[src/rtl/led_pattern_pkg.sv]
// Shared types for the LED pattern generator: pattern modes, bounce direction
// and the per-mode initial pattern.
package led_pattern_pkg;

  typedef enum logic [1:0] {
    MODE_COUNT_UP   = 2'd0,
    MODE_COUNT_DOWN = 2'd1,
    MODE_BOUNCE     = 2'd2,
    MODE_ROTATE     = 2'd3
  } mode_e;

  typedef enum logic {
    DIR_UP   = 1'b0,
    DIR_DOWN = 1'b1
  } dir_e;

  localparam int unsigned MaxWidth = 32;

  // Result is MaxWidth wide; callers truncate to their own Width.
  function automatic logic [MaxWidth-1:0] mode_init(input mode_e m, input int unsigned width);
    logic [MaxWidth-1:0] v;
    v = '0;
    unique case (m)
      MODE_COUNT_UP:   v = '0;
      MODE_COUNT_DOWN: v = {MaxWidth{1'b1}} >> (MaxWidth - width);
      MODE_BOUNCE:     v = MaxWidth'(1);
      MODE_ROTATE:     v = MaxWidth'(1);
    endcase
    return v;
  endfunction

endpackage

[src/rtl/led_pattern_gen_tick_prescaler.sv]
// Free-running step prescaler: counts 0..TickDiv-1 while en, holds otherwise.
// tick is combinational, high during the last count of each period while en.
module tick_prescaler #(
  parameter int unsigned TickDiv = 12000000
) (
  input  logic clk,
  input  logic rstx,
  input  logic en,
  output logic tick
);

  localparam int unsigned CntW = (TickDiv > 1) ? $clog2(TickDiv) : 1;
  localparam logic [CntW-1:0] CntLast = CntW'(TickDiv - 1);

  logic [CntW-1:0] cnt_q;
  logic [CntW-1:0] cnt_d;
  logic            at_last;

  assign at_last = (cnt_q == CntLast);
  assign tick    = en & at_last;

  always_comb begin
    cnt_d = cnt_q;
    if (en) begin
      cnt_d = at_last ? '0 : cnt_q + CntW'(1);
    end
  end

  always_ff @(posedge clk or negedge rstx) begin
    if (!rstx) begin
      cnt_q <= '0;
    end else begin
      cnt_q <= cnt_d;
    end
  end

endmodule

[src/rtl/led_pattern_gen.sv]
// Multi-mode LED pattern generator (count up/down, bounce, rotate) with pause/step.
// Optional breathing PWM overlay enabled by defining LED_PATTERN_BREATHE_EN.
module led_pattern_gen
  import led_pattern_pkg::*;
#(
  parameter int unsigned Width     = 8,
  parameter int unsigned TickDiv   = 12000000,
  parameter bit          ActiveLow = 1'b1
) (
  input  logic             clk,
  input  logic             rstx,
  input  logic [1:0]       mode,
  input  logic             run,
  input  logic             step,
  output logic             tick,
  output logic [Width-1:0] ledx
);

  localparam logic [Width-1:0] LedOff = {Width{ActiveLow}};

  logic raw_tick;
  logic adv;

  tick_prescaler #(.TickDiv(TickDiv)) u_prescaler (
    .clk  (clk),
    .rstx (rstx),
    .en   (run),
    .tick (raw_tick)
  );

  assign adv = (run & raw_tick) | (~run & step);

  mode_e            mode_in;
  mode_e            mode_q,    mode_d;
  dir_e             dir_q,     dir_d;
  logic [Width-1:0] pattern_q, pattern_d;
  logic             tick_q,    tick_d;
  logic [Width-1:0] ledx_q,    ledx_d;
  logic [Width-1:0] lit_mask;

  assign mode_in = mode_e'(mode);

  // A mode change is applied on an advance event and consumes it: the pattern
  // restarts from the new mode's initial value instead of stepping.
  always_comb begin
    mode_d    = mode_q;
    dir_d     = dir_q;
    pattern_d = pattern_q;
    if (adv) begin
      if (mode_in != mode_q) begin
        mode_d    = mode_in;
        pattern_d = Width'(mode_init(mode_in, Width));
        dir_d     = DIR_UP;
      end else begin
        unique case (mode_q)
          MODE_COUNT_UP:   pattern_d = pattern_q + Width'(1);
          MODE_COUNT_DOWN: pattern_d = pattern_q - Width'(1);
          MODE_ROTATE:     pattern_d = {pattern_q[Width-2:0], pattern_q[Width-1]};
          MODE_BOUNCE: begin
            if (dir_q == DIR_UP) begin
              pattern_d = pattern_q << 1;
              if (pattern_d[Width-1]) dir_d = DIR_DOWN;
            end else begin
              pattern_d = pattern_q >> 1;
              if (pattern_d[0]) dir_d = DIR_UP;
            end
          end
        endcase
      end
    end
  end

`ifdef LED_PATTERN_BREATHE_EN
  logic [7:0] pwm_q,     pwm_d;
  logic [7:0] duty_q,    duty_d;
  logic       duty_up_q, duty_up_d;

  // Duty walks a 0..255..0 triangle, one step per PWM period.
  always_comb begin
    pwm_d     = pwm_q + 8'd1;
    duty_d    = duty_q;
    duty_up_d = duty_up_q;
    if (pwm_q == 8'hFF) begin
      if (duty_up_q) begin
        duty_d = duty_q + 8'd1;
        if (duty_q == 8'hFE) duty_up_d = 1'b0;
      end else begin
        duty_d = duty_q - 8'd1;
        if (duty_q == 8'h01) duty_up_d = 1'b1;
      end
    end
    lit_mask = {Width{pwm_q < duty_q}};
  end

  always_ff @(posedge clk or negedge rstx) begin
    if (!rstx) begin
      pwm_q     <= '0;
      duty_q    <= '0;
      duty_up_q <= 1'b1;
    end else begin
      pwm_q     <= pwm_d;
      duty_q    <= duty_d;
      duty_up_q <= duty_up_d;
    end
  end
`else
  assign lit_mask = {Width{1'b1}};
`endif

  // Drive is built from the next pattern so ledx changes together with tick.
  assign tick_d = adv;
  assign ledx_d = (pattern_d & lit_mask) ^ LedOff;

  always_ff @(posedge clk or negedge rstx) begin
    if (!rstx) begin
      mode_q    <= MODE_COUNT_UP;
      dir_q     <= DIR_UP;
      pattern_q <= '0;
      tick_q    <= 1'b0;
      ledx_q    <= LedOff;
    end else begin
      mode_q    <= mode_d;
      dir_q     <= dir_d;
      pattern_q <= pattern_d;
      tick_q    <= tick_d;
      ledx_q    <= ledx_d;
    end
  end

  assign tick = tick_q;
  assign ledx = ledx_q;

endmodule
[config.mk]
export PLATFORM = ihp-sg13g2
export DESIGN_NAME = led_pattern_gen
export DESIGN_NICKNAME = d
export VERILOG_FILES = /design/src/rtl/led_pattern_pkg.sv /design/src/rtl/led_pattern_gen_tick_prescaler.sv /design/src/rtl/led_pattern_gen.sv
export SDC_FILE = /design/constraint.sdc
export NUM_CORES = 1
export LEC_CHECK = 0
export BUFFER_PORTS_ARGS = -buffer_cell sg13g2_buf_2
export CAP_MARGIN = 20
export CORE_AREA = 24 24 129 132
export DETAILED_ROUTE_END_ITERATION = 8
export DIE_AREA = 0 0 153 156
export SYNTH_ARGS = -nofsm -noshare
export SYNTH_HDL_FRONTEND = slang
export SYNTH_SLANG_ARGS = --single-unit
[constraint.sdc]
create_clock -name clk -period 1.7 [get_ports clk]
set_input_delay 0.17 -clock clk [delete_from_list [all_inputs] [get_ports clk]]
set_output_delay 0.17 -clock clk [all_outputs]
set_load 0.02 [all_outputs]
==> key figures, run 1 <==
Clocking
  – Hold-fix buffers at CTS: 0
  – H-tree level count: 3
  – Clock Tree Buf Depth: 2
  – Skew-Pair Late Insertion Delay: approximately 0.23 ns
  – Root Buffer: buf_4
  – CTS tree: built
  – Setup repair bufs after CTS: 0
  – # resized after CTS: 0
  – CTS Sinks: 44
  – Worst-path clk slew: 0.04 ns
  – CTS buffer count: 9

Power and ir drop
  – PwrDens: 530.8 nW/µm²
  – Peak VDD IR: between 4 and 5 mV
  – Static Leakage: between 0.3 and 0.4 µW

Floorplan
  – Die area: ~24000 µm²
  – Initial Util: 0.4137
  – Die Y: about 160 µm
  – Top Ports: 15
  – Core area: between 10000 and 15000 µm²
  – Row count: 27
  – Die width: around 150 µm
  – Tap Cells: 0

Route
  – Vias per cell: around 6.5
  – Metal2 WL: 3733 µm
  – Wire length per cell: about 24 µm
  – Routed Metal4 length: 68 µm
  – Metal3 Wirelength: around 3300 µm
  – Routed wire length: ~7100 µm
  – Detailed router's first-iteration violation count: 137
  – Vias: ~2000
  – Post-route ant nets: 0
  – Drc violations: 0
  – TritonRoute pass-1 iters: 4

Worst setup path
  – Critical Path End Type: flip-flop
  – Reg2Reg Launch Point: u_prescaler.cnt_q[8]$_DFFE_PN0P_
  – R2R setup slack: between 0.3 and 0.4 ns
  – Critical Path RT: between 1.5 and 2 ns
  – Worst Path Arrival: 1.47 ns
  – WS Path Type: reg2reg
  – Crit path from: u_prescaler.cnt_q[8]$_DFFE_PN0P_
  – Crit Path Max Fanout: 7
  – CP startpoint kind: flip-flop

STA
  – Rel. slew slack: 0.8664
  – Slew @ Worst Pin: ~0.33 ns
  – Clock skew: ~0.0029 ns
  – # setup viols final: 0
  – RSZ-0062 raised after global routing: false
  – Final worst slack: 0.3381 ns
  – Maximum clock frequency: around 0.73 GHz
  – Fin crit period: ~1.4 ns
  – Max-fanout violation count: 0
  – Final worst path period share: 0.8011
  – Max-slew violations: 0
  – Fin. Hold Viols: 0
  – Final setup TNS: 0 ns

Finish
  – # nets final: between 300 and 400
  – Post-route cell area: approximately 4700 µm²
  – Ant diodes: 0
  – Synth-to-Final Area Change: 7.351%
  – Filler instances: 671
  – Sequential Area: between 2000 and 2500 µm²
  – Layout cell share with drive strength beyond 1: 0.1060
  – Final core utilization: 0.4441
  – Multi-input logic area: between 2000 and 2500 µm²

Global routing
  – Global-route wire length before repair: 12050 µm
  – Grt total ovfl: 0
  – Initial antenna violation count: 0
  – Vias in the first global route: approximately 2000
  – Total GRT Usage: 0.04378
  – Largest net degree at the start of global routing: 9

Worst hold path
  – Hold wc startpoint: mode[0]
  – Min-Delay Path Class: in2reg

Run
  – Max_cap viols: 0

Yosys
  – Area leader, netlist: dfrbpq_1
  – Synth cell count leaders: dfrbpq_1 (44), inv_1 (26), o21ai_1 (20)
  – Synthesized area: ~4400 µm²
  – Yosys warns: 1
  – Post-synth cell types: 33
  – Count leader, synth: dfrbpq_1
  – Sequential fraction of the synthesis area: 0.4879
  – Post-synth top flop: dfrbpq_1
  – #FFs+latches synth: 44
  – Gate count of the mapped netlist: 268
  – Synth Area per Inst: around 16 µm²
  – Synth top area share: 0.4879
  – Net Count, Synth: between 200 and 300
  – Synth area leaders: dfrbpq_1 (49%), xnor2_1 (4.9%), o21ai_1 (4.1%), mux2_1 (3.7%), a21oi_1 (3.3%)

Placed design
  – Final HPWL DP: 5255 µm
  – IO buf count: 14
  – Place WS: between 0.3 and 0.4 ns
  – Final GP Congestion: 0.4821
  – Placed Area: ~4600 µm²

Outcome
  – Status: finished, final reports clean
-- cell usage in the layout (no fill, tap or decap) --
master    instances
nor2_1           13
nor4_1            5
a22oi_1          13
and4_2            1
xor2_1            7
nand4_1          12
nor2b_2           1
buf_4             9
o21ai_1          20
and3_1            2
nor3_1            6
or2_1             1
xnor2_1          15
and2_2            1
nand3_1          12
nand3b_1          3
a21o_1            1
and4_1            7
inv_1            30
nor2b_1           9
nand2b_1          5
and2_1            6
nand2_1          10
or3_1             2
mux2_1            9
nor3_2            1
buf_1            18
or4_1             1
a21oi_1          16
buf_2            14
nor2_2            1
dfrbpq_1         44
and3_2            4
a221oi_1          3
-- metal layers --
metal | share of wire | GRT usage
Metal4 | 0.0096 | 0
Metal2 | 0.53 | 0.1105
Metal5 | 0 | 0
Metal3 | 0.47 | 0.06960
-- path summary, 6_finish.rpt --
path,end,cells past startpoint
min in group asynchronous,pattern_q[1]$_DFF_PN0_,1
setup / recovery,u_prescaler.cnt_q[23]$_DFFE_PN0P_,5
hold / removal,mode_q[0]$_DFFE_PN0P_,3
max in group asynchronous,u_prescaler.cnt_q[10]$_DFFE_PN0P_,3
setup reg to reg,u_prescaler.cnt_q[23]$_DFFE_PN0P_,5
hold reg to reg,u_prescaler.cnt_q[7]$_DFFE_PN0P_,1
-- power breakdown --
part           total [µW]  switching [µW]  internal (µW)
logic                 406             222            184
registers            1680            93.7           1590
clock network         427             225            201
-- kinds of logic (layout without fill, tap and decap cells) --
kind of cell,after synthesis,after routing,share of synthesized area
AOI/OAI and AO/OA,53,53,0.1186
xor gates and xnor gates,22,22,0.07229
buffers and inverters,37,71,0.05134
DFF,44,44,0.4879
muxes,9,9,0.03697
and+or+nand+nor,103,103,0.2329
-- layout make-up --
type / instances / share of cell area
Sequential cell: 44 / 0.4545
Multi-Input combinational cell: 187 / 0.4292
Timing Repair Buffer: 32 / 0.05432
Inverter: 26 / 0.02984
Clock buffer: 9 / 0.02754
Clock inverter: 4 / 0.004591
-- metrics by stage --
stage | std cells | power (µW) | hold slack [ns]
CTS | 302 | 2541 | 0.1528
floorplan | 268 | 1979 | 0.2591
detailed placement | 289 | 2109 | 0.2728
global route | 302 | 2643 | 0.1417
global placement | 289 | 2107 | 0.2682
finish | 302 | 2518 | 0.1619
-- worst max-delay path, cell delays in order (launching register included) --
cell and delay [ns]:
dfrbpq_1 0.28, and3_2 0.21, and4_1 0.19, nand4_1 0.28, or3_1 0.21, a21oi_1 0.07
-- state kept, by name, summed over array words and instances, names as in the netlist --
register and cells:
u_prescaler.cnt_q 24, ledx 8, pattern_q 8, mode_q 2
dir_q 1, tick 1
No activity file was read; power rests on OpenSTA's default activity.
==> inputs of run 2 (changes only) <==
==> constraint.sdc (replaced) <==
create_clock -name clk -period 1.25 [get_ports clk]
set_input_delay 0.125 -clock clk [delete_from_list [all_inputs] [get_ports clk]]
set_output_delay 0.125 -clock clk [all_outputs]
set_load 0.02 [all_outputs]
==> run 2 against run 1 <==
Against the previous run: clock skew grew 0.0016 ns; critical path type unchanged; wire length up 9.6%; largest power group unchanged; die area did not move; register-to-register slack got worse by 0.25 ns; worst hold slack got worse by 0.035 ns; largest cell class unchanged.
==> key figures, run 2 (synthesis gave the netlist of run 1 again) <==
STA
  – Final worst path period share: 0.9306 (+0.1295)
  – Maximum clock frequency: 0.8596 GHz (+17%)
  – RSZ-0062 raised after global routing: true
  – Fin Hold WS: 0.1272 ns (-0.03467 ns)
  – Slew @ Worst Pin: 0.3077 ns (-0.02719 ns)
  – Max-slew violations: 0 (unchanged)
  – # setup viols final: 0 (unchanged)
  – Fin. Hold Viols: 0 (unchanged)
  – Max-fanout violation count: 0 (unchanged)
  – Rel. slew slack: 0.8773 (+0.01085)
  – Fin crit period: 1.163 ns (-0.1986 ns)
  – Final setup TNS: 0 ns (unchanged)
  – Clock skew: 0.004566 ns (+0.001633 ns)

Power and ir drop
  – PwrDens: 697.0 nW/µm² (+31%)
  – Clock network power share: 0.167 (-0.003)
  – P_int: 2734 µW (+38%)
  – Sw Pwr: 777.4 µW (+44%)
  – Peak VDD IR: 5.233 mV (+20%)
  – Sw Share: 0.2213 (+0.006630)
  – Static Leakage: 0.3724 µW (-3.2%)
  – Comb power frac: 0.187 (+0.026)
  – Sequential power share: 0.646 (-0.023)

Worst setup path
  – Crit Path Max Fanout: 5 (-2)
  – Critical Path RT: 1.36 ns (-0.44 ns)
  – Worst Path Arrival: 1.28 ns (-0.19 ns)
  – CP startpoint kind: flip-flop
  – WS Path Type: reg2reg
  – Critical Path End Type: flip-flop

Floorplan
  – Top Ports: 15 (unchanged)
  – Tap Cells: 0 (unchanged)
  – Core area: 10680 µm² (unchanged)
  – Initial Util: 0.4137 (unchanged)
  – Die width: 153 µm (unchanged)
  – Row count: 27 (unchanged)
  – Die area: 23870 µm² (unchanged)
  – Die Y: 156 µm (unchanged)

Clocking
  – Skew-Pair Late Insertion Delay: 0.23 ns (about the same)
  – H-tree level count: 3 (unchanged)
  – Worst-path clk slew: 0.05 ns (about the same)
  – Root Buffer: buf_4
  – CTS Sinks: 44 (unchanged)
  – CTS buffer count: 9 (unchanged)
  – CTS tree: built
  – Clock Tree Buf Depth: 2 (unchanged)

Finish
  – Multi-input logic area: 2063 µm² (+1.3%)
  – Sequential Area: 2174 µm² (+0.84%)
  – Filler instances: 642 (-4.3%)
  – Fin cells: 335 (+11%)
  – # nets final: 339 (+11%)
  – Ant diodes: 0 (unchanged)
  – Commonest non-fill, non-tap cells in the layout: buf_1 (45), dfrbpq_1 (34), inv_1 (30)
  – Largest Register: u_prescaler.cnt_q
  – Layout cell share with drive strength beyond 1: 0.1582 (+0.05225)
  – Max reg flops: 24 (unchanged)
  – Synth-to-Final Area Change: 14.05%
  – Post-route cell area: 5039 µm² (+6.2%)
  – Most common cell after layout, fill and taps aside: buf_1

Placed design
  – Final HPWL DP: 5864 µm (+12%)
  – Placed Area: 4746 µm² (+3.4%)
  – Final GP Congestion: 0.4822 (about the same)
  – Placed cell count: 310 (+7.3%)
  – IO buf count: 14 (unchanged)

Route
  – TritonRoute pass-1 iters: 4 (unchanged)
  – Routed Metal4 length: 119 µm (+75%)
  – Uppermost routed layer: Metal4
  – Metal3 Wirelength: 3525 µm (+6.7%)
  – Metal2 WL: 4145 µm (+11%)
  – Wire length per cell: 23.25 µm (-1.2%)
  – Vias: 2089 (+6.5%)
  – Vias per cell: 6.236 (-4.0%)
  – Post-route ant nets: 0 (unchanged)
  – Drc violations: 0 (unchanged)
  – Routed wire length: 7790 µm (+9.6%)
  – Detailed router's first-iteration violation count: 115 (-16%)

Run
  – Max_cap viols: 0 (unchanged)

Global routing
  – Largest net degree at the start of global routing: 9 (unchanged)
  – Grt total ovfl: 0 (unchanged)
  – Vias in the first global route: 2169 (+7.4%)
  – Total GRT Usage: 0.04607 (+0.002289)
  – Initial antenna violation count: 0 (unchanged)
  – Global-route wire length before repair: 12670 µm (+5.1%)

Outcome
  – Status: finished, final reports clean

Worst hold path
  – Min-Delay Path Class: in2reg
## run 2: cell count changes in the layout (fill, tap and decap cells not counted), sizes merged
cell and delta:
buf +33
## run 2: per-stage QoR
stage               setup WS (ns)  power [µW]    util
floorplan                 0.08439        2691       -
global route            -0.003829        3685  0.4718
CTS                       0.01337        3505  0.4602
global placement          0.03373        2903  0.4444
finish                    0.08672        3512  0.4718
detailed placement       -0.01103        2915  0.4444
## run 2: final timing paths
kind / end / slack (ns) / cells after the start / from
worst min-delay path: mode_q[1]$_DFFE_PN0P_ / 0.13 / 3 / mode[1]
max in group asynchronous: pattern_q[6]$_DFF_PN0_ / 0.81 / 2 / rstx
worst max register to register: u_prescaler.cnt_q[16]$_DFFE_PN0P_ / 0.09 / 7 / u_prescaler.cnt_q[7]$_DFFE_PN0P_
worst max-delay path: u_prescaler.cnt_q[16]$_DFFE_PN0P_ / 0.09 / 7 / u_prescaler.cnt_q[7]$_DFFE_PN0P_
worst min register to register: u_prescaler.cnt_q[7]$_DFFE_PN0P_ / 0.28 / 1 / u_prescaler.cnt_q[7]$_DFFE_PN0P_
min in group asynchronous: u_prescaler.cnt_q[0]$_DFFE_PN0P_ / 0.14 / 1 / rstx
## run 2: metal layers
layer,global-route usage,vias to the layer above
Metal5,0,-
Metal4,0,0
Metal3,0.07091,28
Metal2,0.1194,949
Metal1,-,1112
## run 2: cell type report
class / count / area share
Clock buffer: 9 / 0.02593
Clock inverter: 4 / 0.004321
Inverter: 26 / 0.02809
Multi-Input combinational cell: 187 / 0.4094
Sequential cell: 44 / 0.4314
Timing Repair Buffer: 65 / 0.1008
## run 2: critical path: stages (launching register included)
cell      delay, ns
dfrbpq_2       0.20
and4_1         0.19
buf_1          0.09
buf_1          0.07
nand3_1        0.16
nor3_2         0.16
buf_2          0.14
nor2_1         0.05
## run 2: what timing repair did
action | 4_1_cts | 5_1_grt
setup buffers | 2 | 10
hold buffers | 0 | 0
endpoints found under the hold margin | 0 | 0
resized for setup | 0 | 18
setup endpoints to repair | 8 | 24
pin swaps | 1 | 9
## run 2: power by group through the flow
stage                     registers [µW]  clock network [µW]  logic [µW]
after global placement              2280                   0         618
after detailed placement            2290                   0         629
after CTS                           2260                 605         636
after floorplan                     2270                   0         419
final                               2270                 587         656
after global routing                2290                 668         731
==> inputs of run 3 (changes only) <==
--- a/config.mk
+++ b/config.mk
@@ -7,9 +7,10 @@
 export LEC_CHECK = 0
 export BUFFER_PORTS_ARGS = -buffer_cell sg13g2_buf_2
 export CAP_MARGIN = 20
-export CORE_AREA = 24 24 129 132
+export CORE_AREA = 24 24 135 138
 export DETAILED_ROUTE_END_ITERATION = 8
-export DIE_AREA = 0 0 153 156
+export DIE_AREA = 0 0 159 162
 export SYNTH_ARGS = -nofsm -noshare
 export SYNTH_HDL_FRONTEND = slang
+export SYNTH_HIERARCHICAL = 1
 export SYNTH_SLANG_ARGS = --single-unit
==> run 3 against run 2 <==
Against the previous run: the flow now finishes with violations (setup timing); flip-flop and latch count is the same; largest cell class is now multi-input gates; combinational power rose by 14%; sequential share of layout area fell by 4.9 points; core utilization is 0.62 points lower; critical path depth grew 3; cell count is 16% higher; wire length grew 12%; synthesized area rose by 11%; total power grew 5.5%; global-route usage up 0.14 points; register-to-register slack worse by 0.15 ns; die area increased by 7.9%; largest power group unchanged.
==> key figures, run 3 <==
Outcome
  – Status: finished with violations
  – Violated checks: setup timing

Route
  – Vias: 2422 (+16%)
  – Metal2 WL: 4238 µm (+2.2%)
  – Post-route ant nets: 0 (unchanged)
  – Routed wire length: 8705 µm (+12%)
  – Wire length per cell: 22.49 µm (-3.3%)
  – Routed Metal4 length: 269 µm (+130%)
  – Detailed router's first-iteration violation count: 201 (+75%)
  – Metal3 Wirelength: 4197 µm (+19%)
  – Vias per cell: 6.258 (+0.36%)
  – TritonRoute pass-1 iters: 4 (unchanged)
  – Drc violations: 0 (unchanged)

STA
  – Fin Hold WS: 0.1063 ns (-0.02090 ns)
  – Fin. Hold Viols: 0 (unchanged)
  – Max-slew violations: 0 (unchanged)
  – Rel. slew slack: 0.9110 (+0.03376)
  – Final worst slack: -0.06820 ns (-0.1549 ns)
  – Clock skew: 0.004270 ns (-0.0002962 ns)
  – RSZ-0062 raised after global routing: true
  – Max-fanout violation count: 0 (unchanged)
  – Maximum clock frequency: 0.7586 GHz (-12%)
  – Slew @ Worst Pin: 0.2231 ns (-0.08465 ns)
  – # setup viols final: 11 (+11)
  – Fin crit period: 1.318 ns (+0.1549 ns)
  – Final worst path period share: 1.055 (+0.1239)

Yosys
  – Synth cell count leaders: dfrbpq_1 (44), inv_1 (23), nand2_1 (20)
  – Synth top area share: 0.4395 (-0.04840)
  – Post-synth cell types: 38 (+15%)
  – Net Count, Synth: 301 (+9.9%)
  – Synthesized area: 4904 µm² (+11%)
  – Count leader, synth: dfrbpq_1
  – Post-synth top flop: dfrbpq_1
  – #FFs+latches synth: 44 (unchanged)
  – Gate count of the mapped netlist: 295 (+10%)
  – Synth area leaders: dfrbpq_1 (44%), xnor2_1 (4.1%), mux2_1 (3.7%), buf_8 (3.4%), o21ai_1 (3.1%)
  – Yosys warns: 4 (+3)
  – Area leader, netlist: dfrbpq_1
  – Synth Area per Inst: 16.62 µm² (+0.85%)
  – Sequential fraction of the synthesis area: 0.4395 (-0.04840)

Finish
  – Filler instances: 723 (+13%)
  – Most common cell after layout, fill and taps aside: buf_1
  – Synth-to-Final Area Change: 15.39%
  – Max reg flops: 24 (unchanged)
  – Fin cells: 387 (+16%)
  – Final core utilization: 0.4656 (-0.006205)
  – Ant diodes: 0 (unchanged)
  – Layout cell share with drive strength beyond 1: 0.1550 (-0.003170)
  – Largest Register: u_prescaler/cnt_q
  – Multi-input logic area: 2400 µm² (+16%)
  – Commonest non-fill, non-tap cells in the layout: buf_1 (68), dfrbpq_1 (40), inv_1 (27)
  – # nets final: 388 (+14%)
  – Sequential Area: 2163 µm² (-0.50%)

Power and ir drop
  – Sw Share: 0.2301 (+0.008791)
  – Static Leakage: 0.4328 µW (+16%)
  – Sequential power share: 0.631 (-0.015)
  – Total power: 3705 µW (+5.5%)
  – Peak VDD IR: 11.98 mV (+130%)
  – Sw Pwr: 852.6 µW (+9.7%)
  – PwrDens: 654.6 nW/µm² (-6.1%)
  – Clock network power share: 0.168 (about the same)
  – Comb power frac: 0.201 (+0.014)
  – P_int: 2852 µW (+4.3%)

Floorplan
  – Tap Cells: 0 (unchanged)
  – Die width: 159 µm (+3.9%)
  – Top Ports: 15 (unchanged)
  – Row count: 29 (+7.4%)
  – Die Y: 162 µm (+3.8%)
  – Initial Util: 0.4035 (-0.01020)
  – Die area: 25760 µm² (+7.9%)
  – Core area: 12150 µm² (+14%)

Clocking
  – Clock Tree Buf Depth: 2 (unchanged)
  – CTS buffer count: 9 (unchanged)
  – H-tree level count: 3 (unchanged)
  – Worst-path clk slew: 0.05 ns (about the same)
  – CTS tree: built
  – Hold-fix buffers at CTS: 0 (unchanged)
  – Skew-Pair Late Insertion Delay: 0.23 ns (about the same)
  – CTS Sinks: 44 (unchanged)
  – Root Buffer: buf_4

Worst setup path
  – Worst Path Arrival: 1.43 ns (+0.15 ns)
  – Crit path largest cell delay: 0.19 ns (about the same)
  – CP cell instances: and3_1 > and4_1 > nand2_2 > nor2_2 > a21oi_2 > inv_4 > nand2b_1 > nand4_1 > a221oi_1 > a21o_1
  – Critical Path RT: 1.37 ns (about the same)
  – WS Path Type: reg2reg
  – CP startpoint kind: flip-flop
  – Crit Path Max Fanout: 3 (-2)
  – Critical Path End Type: flip-flop
  – Slowest stage cell, crit path: dfrbpq_1

Run
  – Max_cap viols: 0 (unchanged)

Global routing
  – Vias in the first global route: 2492 (+15%)
  – Largest net degree at the start of global routing: 9 (unchanged)
  – Global-route wire length before repair: 14430 µm (+14%)
  – Initial antenna violation count: 0 (unchanged)
  – Grt total ovfl: 0 (unchanged)
  – Total GRT Usage: 0.04748 (+0.001412)

Placed design
  – Placed cell count: 360 (+16%)
  – Final HPWL DP: 6634 µm (+13%)
  – IO buf count: 14 (unchanged)
  – Final GP Congestion: 0.4823 (about the same)

Worst hold path
  – Min-Delay Path Class: in2reg
-- run 3: area by class of cell --
type,instances,area share
Clock buffer,12,0.02693
Sequential cell,44,0.3822
Multi-Input combinational cell,211,0.4242
Timing Repair Buffer,92,0.1388
Clock inverter,4,0.003847
Inverter,24,0.02405
-- run 3: per-stage QoR --
stage          setup TNS, ns  setup slack, ns  cell area, µm²
3_5_place_dp         -0.5232         -0.07225            5318
5_1_grt               -1.950          -0.1842            5659
2_1_floorplan        -0.4812          -0.1404            4921
6_report             -0.4144         -0.06820            5659
3_3_place_gp         -0.3055         -0.05384            5318
4_1_cts              -0.4849         -0.07933            5545
-- run 3: logic make-up after synthesis --
kind of cell              Yosys count  share of synthesized area
AOI/OAI and AO/OA                  56                     0.1265
xor gates and xnor gates           17                    0.05032
buffers and inverters              40                    0.07548
DFF                                44                     0.4395
muxes                              15                    0.06105
and+or+nand+nor                   123                     0.2471
-- run 3: repair_timing --
action | in CTS | in global routing
resized for setup | 0 | 12
endpoints found under the setup margin | 16 | 22
setup buffers | 5 | 6
pin swaps | 6 | 5
-- run 3: final timing paths --
check | startpoint | endpoint | slack, ns | depth (start not counted)
min | mode[0] | mode_q[0]$_DFFE_PN0P_ | 0.11 | 3
max reg2reg | u_prescaler/cnt_q[18]$_DFFE_PN0P_ | pattern_q[7]$_DFF_PN0_ | -0.07 | 10
min reg2reg | u_prescaler/cnt_q[5]$_DFFE_PN0P_ | u_prescaler/cnt_q[5]$_DFFE_PN0P_ | 0.28 | 1
min in group asynchronous | rstx | u_prescaler/cnt_q[9]$_DFFE_PN0P_ | 0.14 | 1
max | u_prescaler/cnt_q[18]$_DFFE_PN0P_ | pattern_q[7]$_DFF_PN0_ | -0.07 | 10
max in group asynchronous | rstx | ledx[6]$_DFF_PN1_ | 0.69 | 3
-- run 3: worst max-delay path: cells and delay by family (launching register included) --
family | cells | cell delay, ns
buffers and inverters | 1 | 0.04
and+or+nand+nor | 6 | 0.62
DFF | 1 | 0.19
AOI/OAI and AO/OA | 3 | 0.36
-- run 3: routing by layer --
metal	track usage	share of wire
Metal5	0	0
Metal3	0.08323	0.48
Metal2	0.1095	0.49
Metal4	0	0.031
-- run 3: power groups by stage --
| stage | clock (µW) | sequential [µW] | combinational (µW) |
|---|---|---|---|
| 2_1_floorplan | 0 | 2320 | 552 |
| 4_1_cts | 641 | 2330 | 736 |
| 6_report | 621 | 2340 | 745 |
| 3_5_place_dp | 0 | 2350 | 729 |
| 3_3_place_gp | 0 | 2350 | 722 |
| 5_1_grt | 700 | 2360 | 829 |
